--- src/rtl/ir_tx_pkg.sv ---
// ---------------------------------------------------------------------------
// ir_tx_pkg
// Shared definitions for the NEC-style IR transmitter:
//   - tx_state_e   : transmitter FSM states
//   - NEC_*        : default NEC timing constants (12 MHz clock, 13.17 us tick)
//   - SEG_W        : width of the segment (tick) counter
//   - is_mark()    : 1 for the states that drive the carrier envelope
// ---------------------------------------------------------------------------
package ir_tx_pkg;

  localparam int unsigned SEG_W = 16;

  localparam int unsigned NEC_DATA_W   = 32;
  localparam int unsigned NEC_DIV      = 158;
  localparam int unsigned NEC_LEAD_ON  = 684;
  localparam int unsigned NEC_LEAD_OFF = 342;
  localparam int unsigned NEC_RPT_OFF  = 171;
  localparam int unsigned NEC_BIT_ON   = 43;
  localparam int unsigned NEC_ZERO_OFF = 43;
  localparam int unsigned NEC_ONE_OFF  = 128;
  localparam int unsigned NEC_GAP      = 3000;

  typedef enum logic [2:0] {
    ST_IDLE     = 3'd0,
    ST_LEAD_ON  = 3'd1,
    ST_LEAD_OFF = 3'd2,
    ST_BIT_ON   = 3'd3,
    ST_BIT_OFF  = 3'd4,
    ST_STOP     = 3'd5,
    ST_GAP      = 3'd6
  } tx_state_e;

  // Envelope is high only while a mark is being sent.
  function automatic logic is_mark(input tx_state_e s);
    case (s)
      ST_LEAD_ON, ST_BIT_ON, ST_STOP: is_mark = 1'b1;
      default:                        is_mark = 1'b0;
    endcase
  endfunction

endpackage

--- src/rtl/ir_tick_div.sv ---
// ---------------------------------------------------------------------------
// ir_tick_div
// Prescaler producing one tick every DIV clk cycles.
//   clk   in  : system clock
//   rst_n in  : synchronous active-low reset
//   clr   in  : holds the counter at 0
//   tick  out : high on the cycle the counter equals DIV-1
// ---------------------------------------------------------------------------
module ir_tick_div #(
  parameter int unsigned DIV = 158
) (
  input  logic clk,
  input  logic rst_n,
  input  logic clr,
  output logic tick
);

  localparam int unsigned CNT_W = (DIV > 1) ? $clog2(DIV) : 1;
  localparam logic [CNT_W-1:0] LAST = CNT_W'(DIV - 1);

  logic [CNT_W-1:0] r_cnt;
  logic             w_last;

  assign w_last = (r_cnt == LAST);
  assign tick   = w_last;

  // Free-running 0..DIV-1 counter, restarted by clr.
  always_ff @(posedge clk) begin
    if (!rst_n) begin
      r_cnt <= {CNT_W{1'b0}};
    end else if (clr || w_last) begin
      r_cnt <= {CNT_W{1'b0}};
    end else begin
      r_cnt <= r_cnt + CNT_W'(1);
    end
  end

endmodule

--- src/rtl/ir_nec_tx.sv ---
// ---------------------------------------------------------------------------
// ir_nec_tx
// NEC-style IR transmitter: leader, data bits, stop mark and gap, followed by
// tx_reps repeats sent either as full frames or as NEC repeat codes.
//   clk      in  : system clock
//   rst_n    in  : synchronous active-low reset
//   tx_valid in  : frame request
//   tx_ready out : high exactly in IDLE
//   tx_data  in  : frame word, captured on accept
//   tx_reps  in  : repeats after the first frame, captured on accept
//   tx_mode  in  : 0 = repeat full frames, 1 = repeat codes
//   abort    in  : return to IDLE without done
//   busy     out : ~tx_ready
//   done     out : one-cycle pulse on normal completion
//   env_out  out : unmodulated envelope (1 during marks)
//   ir_out   out : envelope gated by the carrier phase (to IRTXD)
// ---------------------------------------------------------------------------
module ir_nec_tx
  import ir_tx_pkg::*;
#(
  parameter int unsigned DATA_W    = NEC_DATA_W,
  parameter int unsigned DIV       = NEC_DIV,
  parameter int unsigned LEAD_ON   = NEC_LEAD_ON,
  parameter int unsigned LEAD_OFF  = NEC_LEAD_OFF,
  parameter int unsigned RPT_OFF   = NEC_RPT_OFF,
  parameter int unsigned BIT_ON    = NEC_BIT_ON,
  parameter int unsigned ZERO_OFF  = NEC_ZERO_OFF,
  parameter int unsigned ONE_OFF   = NEC_ONE_OFF,
  parameter int unsigned GAP       = NEC_GAP,
  parameter int unsigned LSB_FIRST = 0
) (
  input  logic              clk,
  input  logic              rst_n,
  input  logic              tx_valid,
  output logic              tx_ready,
  input  logic [DATA_W-1:0] tx_data,
  input  logic [3:0]        tx_reps,
  input  logic              tx_mode,
  input  logic              abort,
  output logic              busy,
  output logic              done,
  output logic              env_out,
  output logic              ir_out
);

  localparam int unsigned BIT_W = (DATA_W > 1) ? $clog2(DATA_W) : 1;
  localparam logic [BIT_W-1:0] FIRST_BIT = (LSB_FIRST != 0) ? BIT_W'(0) : BIT_W'(DATA_W - 1);
  localparam logic [BIT_W-1:0] LAST_BIT  = (LSB_FIRST != 0) ? BIT_W'(DATA_W - 1) : BIT_W'(0);

  localparam logic [SEG_W-1:0] L_LEAD_ON  = SEG_W'(LEAD_ON);
  localparam logic [SEG_W-1:0] L_LEAD_OFF = SEG_W'(LEAD_OFF);
  localparam logic [SEG_W-1:0] L_RPT_OFF  = SEG_W'(RPT_OFF);
  localparam logic [SEG_W-1:0] L_BIT_ON   = SEG_W'(BIT_ON);
  localparam logic [SEG_W-1:0] L_ZERO_OFF = SEG_W'(ZERO_OFF);
  localparam logic [SEG_W-1:0] L_ONE_OFF  = SEG_W'(ONE_OFF);
  localparam logic [SEG_W-1:0] L_GAP      = SEG_W'(GAP);

  tx_state_e         r_state, w_state_nxt;
  logic [SEG_W-1:0]  r_seg, w_seg_nxt;
  logic [BIT_W-1:0]  r_bit, w_bit_nxt;
  logic [DATA_W-1:0] r_data, w_data_nxt;
  logic [3:0]        r_reps, w_reps_nxt;
  logic              r_mode, w_mode_nxt;
  logic              r_rpt, w_rpt_nxt;
  logic              w_done_nxt;
  logic              r_env, r_ir, r_done, r_ready;

  logic              w_tick;
  logic              w_clr;
  logic [SEG_W-1:0]  w_len;
  logic              w_seg_last;
  logic              w_cur_bit;
  logic              w_mark_nxt;

  // Divider is held in IDLE so the first tick of a frame lands DIV cycles
  // after the accept edge.
  assign w_clr = (r_state == ST_IDLE);

  ir_tick_div #(.DIV(DIV)) u_div (
    .clk   (clk),
    .rst_n (rst_n),
    .clr   (w_clr),
    .tick  (w_tick)
  );

  assign w_cur_bit  = r_data[r_bit];
  assign w_seg_last = (r_seg == (w_len - SEG_W'(1)));
  assign w_mark_nxt = is_mark(w_state_nxt);

  // Length in ticks of the segment belonging to the current state.
  always_comb begin
    w_len = L_GAP;
    case (r_state)
      ST_LEAD_ON:  w_len = L_LEAD_ON;
      ST_LEAD_OFF: w_len = r_rpt ? L_RPT_OFF : L_LEAD_OFF;
      ST_BIT_ON:   w_len = L_BIT_ON;
      ST_BIT_OFF:  w_len = w_cur_bit ? L_ONE_OFF : L_ZERO_OFF;
      ST_STOP:     w_len = L_BIT_ON;
      ST_GAP:      w_len = L_GAP;
      default:     w_len = L_GAP;
    endcase
  end

  // Next-state logic: accept, abort and segment sequencing.
  always_comb begin
    w_state_nxt = r_state;
    w_seg_nxt   = r_seg;
    w_bit_nxt   = r_bit;
    w_data_nxt  = r_data;
    w_reps_nxt  = r_reps;
    w_mode_nxt  = r_mode;
    w_rpt_nxt   = r_rpt;
    w_done_nxt  = 1'b0;
    if (r_state == ST_IDLE) begin
      w_seg_nxt = {SEG_W{1'b0}};
      if (tx_valid) begin
        w_state_nxt = ST_LEAD_ON;
        w_data_nxt  = tx_data;
        w_reps_nxt  = tx_reps;
        w_mode_nxt  = tx_mode;
        w_rpt_nxt   = 1'b0;
        w_bit_nxt   = FIRST_BIT;
      end else begin
        w_state_nxt = ST_IDLE;
      end
    end else if (abort) begin
      w_state_nxt = ST_IDLE;
      w_seg_nxt   = {SEG_W{1'b0}};
    end else if (w_tick) begin
      if (w_seg_last) begin
        w_seg_nxt = {SEG_W{1'b0}};
        case (r_state)
          ST_LEAD_ON: w_state_nxt = ST_LEAD_OFF;
          ST_LEAD_OFF: begin
            // A repeat code has no data: leader space goes straight to the stop mark.
            if (r_rpt) begin
              w_state_nxt = ST_STOP;
            end else begin
              w_state_nxt = ST_BIT_ON;
              w_bit_nxt   = FIRST_BIT;
            end
          end
          ST_BIT_ON: w_state_nxt = ST_BIT_OFF;
          ST_BIT_OFF: begin
            if (r_bit == LAST_BIT) begin
              w_state_nxt = ST_STOP;
            end else begin
              w_state_nxt = ST_BIT_ON;
              w_bit_nxt   = (LSB_FIRST != 0) ? (r_bit + BIT_W'(1)) : (r_bit - BIT_W'(1));
            end
          end
          ST_STOP: w_state_nxt = ST_GAP;
          ST_GAP: begin
            if (r_reps == 4'd0) begin
              w_state_nxt = ST_IDLE;
              w_done_nxt  = 1'b1;
            end else begin
              w_state_nxt = ST_LEAD_ON;
              w_reps_nxt  = r_reps - 4'd1;
              w_rpt_nxt   = r_mode;
            end
          end
          default: w_state_nxt = ST_IDLE;
        endcase
      end else begin
        w_seg_nxt = r_seg + SEG_W'(1);
      end
    end else begin
      w_seg_nxt = r_seg;
    end
  end

  // State, datapath and output registers; outputs are derived from the
  // next values so they line up with the state they describe.
  always_ff @(posedge clk) begin
    if (!rst_n) begin
      r_state <= ST_IDLE;
      r_seg   <= {SEG_W{1'b0}};
      r_bit   <= {BIT_W{1'b0}};
      r_data  <= {DATA_W{1'b0}};
      r_reps  <= 4'd0;
      r_mode  <= 1'b0;
      r_rpt   <= 1'b0;
      r_env   <= 1'b0;
      r_ir    <= 1'b0;
      r_done  <= 1'b0;
      r_ready <= 1'b1;
    end else begin
      r_state <= w_state_nxt;
      r_seg   <= w_seg_nxt;
      r_bit   <= w_bit_nxt;
      r_data  <= w_data_nxt;
      r_reps  <= w_reps_nxt;
      r_mode  <= w_mode_nxt;
      r_rpt   <= w_rpt_nxt;
      r_env   <= w_mark_nxt;
      // Carrier phase is segment counter bit 0, so each mark opens with phase 0.
      r_ir    <= w_mark_nxt & w_seg_nxt[0];
      r_done  <= w_done_nxt;
      r_ready <= (w_state_nxt == ST_IDLE);
    end
  end

  assign tx_ready = r_ready;
  assign busy     = ~r_ready;
  assign done     = r_done;
  assign env_out  = r_env;
  assign ir_out   = r_ir;

endmodule

--- config.mk ---
export PLATFORM = ihp-sg13g2
export DESIGN_NAME = ir_nec_tx
export DESIGN_NICKNAME = d
export VERILOG_FILES = /design/src/rtl/ir_tx_pkg.sv /design/src/rtl/ir_tick_div.sv /design/src/rtl/ir_nec_tx.sv
export SDC_FILE = /design/constraint.sdc
export NUM_CORES = 1
export LEC_CHECK = 0
export BUFFER_PORTS_ARGS = -buffer_cell sg13g2_buf_2
export CAP_MARGIN = 30
export CORE_AREA = 20 20 255 141
export DETAILED_ROUTE_END_ITERATION = 7
export DIE_AREA = 0 0 275 161
export HOLD_SLACK_MARGIN = 0.08
export SYNTH_ARGS = -nofsm -noshare
export SYNTH_HDL_FRONTEND = slang
export SYNTH_SLANG_ARGS = --single-unit
--- constraint.sdc ---
create_clock -name clk -period 1.9 [get_ports clk]
set_clock_uncertainty 0.15 [all_clocks]
set_input_delay 0.38 -clock clk [delete_from_list [all_inputs] [get_ports clk]]
set_output_delay 0.38 -clock clk [all_outputs]
set_load 0.01 [all_outputs]
==> impl_metrics.py <==
metrics = {
    "setup_path": {
        "crit_arrival_ps": 1840,
        "cp_max_fo": 6,
        "worstSetupPathDepth": 10,
        "crit_path_top_delay_cell": "or4_1",
        "path_class": "flop to flop",
        "cpPeakStageDelay_ps": 240,
        "r2r-start": "r_bit[2]",
        "r2r_cells": 10,
        "start_kind": "flop",
        "crit_buf_inv": 2,
        "critPathCapture": "r_state[2]",
        "path_cells": "buf_8, mux2_1, o21ai_1, nor4_2, or4_1, mux2_1, and2_2, buf_2, a21o_1, a221oi_1",
        "crit_top_cell": "mux2_1",
        "cp_data_required_time_ps": 1890,
        "critPathLaunch": "r_bit[2]",
        "critPathTopFamily": "simple AND/OR/NAND/NOR gates",
        "reg2reg_to": "r_state[2]",
        "critPathCaptureType": "flop",
        "r2r_slack_ps": 50,
    },
    "layout": {
        "n_antenna_cell": 0,
        "area_growth_pct": 26.82,
        "final_nets": 763,
        "utilization_pct": 37.74,
        "drive_above_1_share_pct": 14.88,
    },
    "routing": {
        "vias": 4176,
        "drt_wl_total_mm": 16.84,
        "ant_nets": 0,
        "avgViaCountPerCell": 5.752,
        "drt_iter0_markers": 210,
        "drc_errors": 0,
        "wl_per_cell_um": 23.19,
        "first_pass_iters": 4,
    },
    "yosys": {
        "synth_seq_area_share_pct": 44.29,
        "synth_comb_area_leader": "simple AND/OR/NAND/NOR gates",
        "synthCells": 549,
        "synth_ff_type": "dfrbpq_1",
        "synth_top_area_share_pct": 44.29,
        "yosysMostFrequentCell": "dfrbpq_1",
        "synth-simple-area-share_pct": 28.60,
        "synthMuxAreaShare_pct": 5.542,
        "ys_types": 33,
        "synth_common_cells": "74 x dfrbpq_1, 64 x nand2_1, 57 x a21oi_1",
        "synth.ff_latch_count": 74,
        "synth_compound_area_share_pct": 11.75,
        "synth_area_leaders": "dfrbpq_1 44%, a21oi_1 6.3%, nand2_1 5.7%, mux2_1 5.5%, nand3_1 5.4%",
        "synth_area_per_cell_um2": 14.91,
        "synth_xor_area_share_pct": 3.902,
        "synth_area_um2": 8185,
        "yosysWarnings": 1,
        "synth_area_leader_cell": "dfrbpq_1",
    },
    "cts": {
        "cts-buffers-inserted": 17,
        "worst_skew_pair.late_latency_ps": 290,
        "root_buffer": "buf_8",
        "tritoncts": "done",
        "htree_levels": 4,
        "cts_sinks": 74,
        "clk_pin_slew_ps": 30,
        "clockBufferDepth": 2,
        "hold_buffers": 0,
    },
    "run": {
        "cap_violations": 0,
    },
    "sta": {
        "relSlewSlack_pct": 86.40,
        "fin_crit_ps": 1854,
        "fin_crit_sh_pct": 97.60,
        "hold_viol_final": 0,
        "max_freq_mhz": 539.3,
        "worst_pin_slew_ps": 341.1,
        "rsz0062_at_grt": "yes",
        "hold_slack_ps": 111.8,
        "setup_violations": 0,
        "maxSlewViolCount": 0,
        "drv_fanout": 1,
    },
    "grt": {
        "track_usage_pct": 5.146,
        "grt_pass1_vias": 4407,
        "antenna_found_initial": 0,
        "grt_pass1_wl_mm": 27.32,
        "gr-total-overflow": 0,
        "grt_max_degree": 17,
    },
    "floorplanning": {
        "tap-cell-count": 0,
        "die_h_um": 161,
        "die_w_um": 275,
        "ios": 46,
        "die_area_um2": 44280,
        "core_area_um2": 27500,
        "num_rows": 31,
        "start_util_pct": 29.76,
    },
    "placement": {
        "gp_congestion": 0.4981,
        "dp_hpwl_mm": 13.49,
        "io_buffer_count": 45,
    },
    "power_and_ir_drop": {
        "p_leak_nw": 1118,
        "vdd_drop_max_uv": 7628,
        "p_per_area_nw_per_um2": 418.1,
    },
    "status": {
        "violations": "fanout limit",
        "outcome": "finished, violations left",
    },
    "worst_hold_path": {
        "min-delay-path-class": "primary input to flop",
    },
}
flip-flops by register name, summed over array words and instances, names as in the netlist:
register,count
done,1
env_out,1
ir_out,1
r_bit,5
r_data,32
r_mode,1
r_reps,4
r_rpt,1
r_seg,16
r_state,3
tx_ready,1
u_div.r_cnt,8
worst min-delay path, cell delays in order:
cell	delay [ps]
buf_2	60
nand3_1	30
a21oi_1	50
cells by family after synthesis:
family,count (synthesis)
other,1
flip-flops,74
XOR/XNOR,22
multiplexers,25
AND/OR/NAND/NOR,267
AO/OA/AOI/OAI,99
buffers and inverters,61
cell usage in the layout, fill, tap and decap left out, types with 5 or more instances in the layout:
master / Yosys / final
buf_2: 10 / 58
a221oi_1: 7 / 7
mux2_1: 25 / 25
buf_16: 0 / 16
buf_1: 35 / 64
nor3_1: 12 / 10
or4_1: 5 / 5
o21ai_1: 25 / 25
tiehi: 1 / 74
or2_1: 9 / 9
dfrbpq_1: 74 / 73
nand2_1: 64 / 64
nor2b_1: 12 / 11
inv_1: 11 / 17
xor2_1: 13 / 13
and2_1: 11 / 10
nor2_1: 56 / 55
nor4_1: 13 / 6
xnor2_1: 9 / 9
a21oi_1: 57 / 54
nand3_1: 49 / 49
buf_8: 0 / 7
nor4_2: 1 / 8
nand2b_1: 14 / 13
a22oi_1: 6 / 6
how the worst min path moves through the flow:
stage                     slack (ps)   startpoint  depth (start not counted)    endpoint
after detailed placement         140    r_data[5]                          2   r_data[5]
after global routing              80  tx_data[14]                          3  r_data[14]
final                            110   tx_data[6]                          3   r_data[6]
after CTS                        100  tx_data[25]                          3  r_data[25]
after floorplan                  130    r_data[0]                          2   r_data[0]
after global placement           140    r_data[8]                          2   r_data[8]
power breakdown:
part	internal, mW	switching, mW
Sequential	2.18	0.0280
Combinational	0.146	0.183
Clock	1.27	0.532
metrics by stage:
step / setup slack (ps) / instances / setup TNS, ps / total power, mW / cell area, um2
CTS: 7.020 / 721 / 0 / 4.370 / 10220
finish: 45.67 / 726 / 0 / 4.340 / 10380
detailed placement: -10.03 / 697 / -14.25 / 2.547 / 9393
floorplan: 4.785 / 622 / 0 / 2.432 / 8715
global route: -33.70 / 726 / -151.1 / 4.475 / 10380
global placement: 29.55 / 696 / 0 / 2.541 / 9386
per-layer routing:
| layer | GRT usage, % | vias up | wire length, um |
|---|---|---|---|
| Metal3 | 7.848 | 79 | 6890 |
| Metal1 | - | 2220 | - |
| Metal4 | 0.01969 | 2 | 481 |
| Metal5 | 0 | - | 24 |
| Metal2 | 13.37 | 1875 | 9442 |
timing repair:
item,4_1_cts,5_1_grt
setup endpoints to repair,2,53
pin swaps,3,17
resized for setup,4,23
setup buffers,1,6
cell type report:
cell class	count	area, um2
fillers	1773	17120
multi-input cells	413	4199
flip-flops and latches	74	3627
repair buffers	131	1176
clock buffers	17	749.3
tie cells	74	537.1
inverters	11	59.88
clock inverters	6	32.66
(Power assumes the default switching activity.)
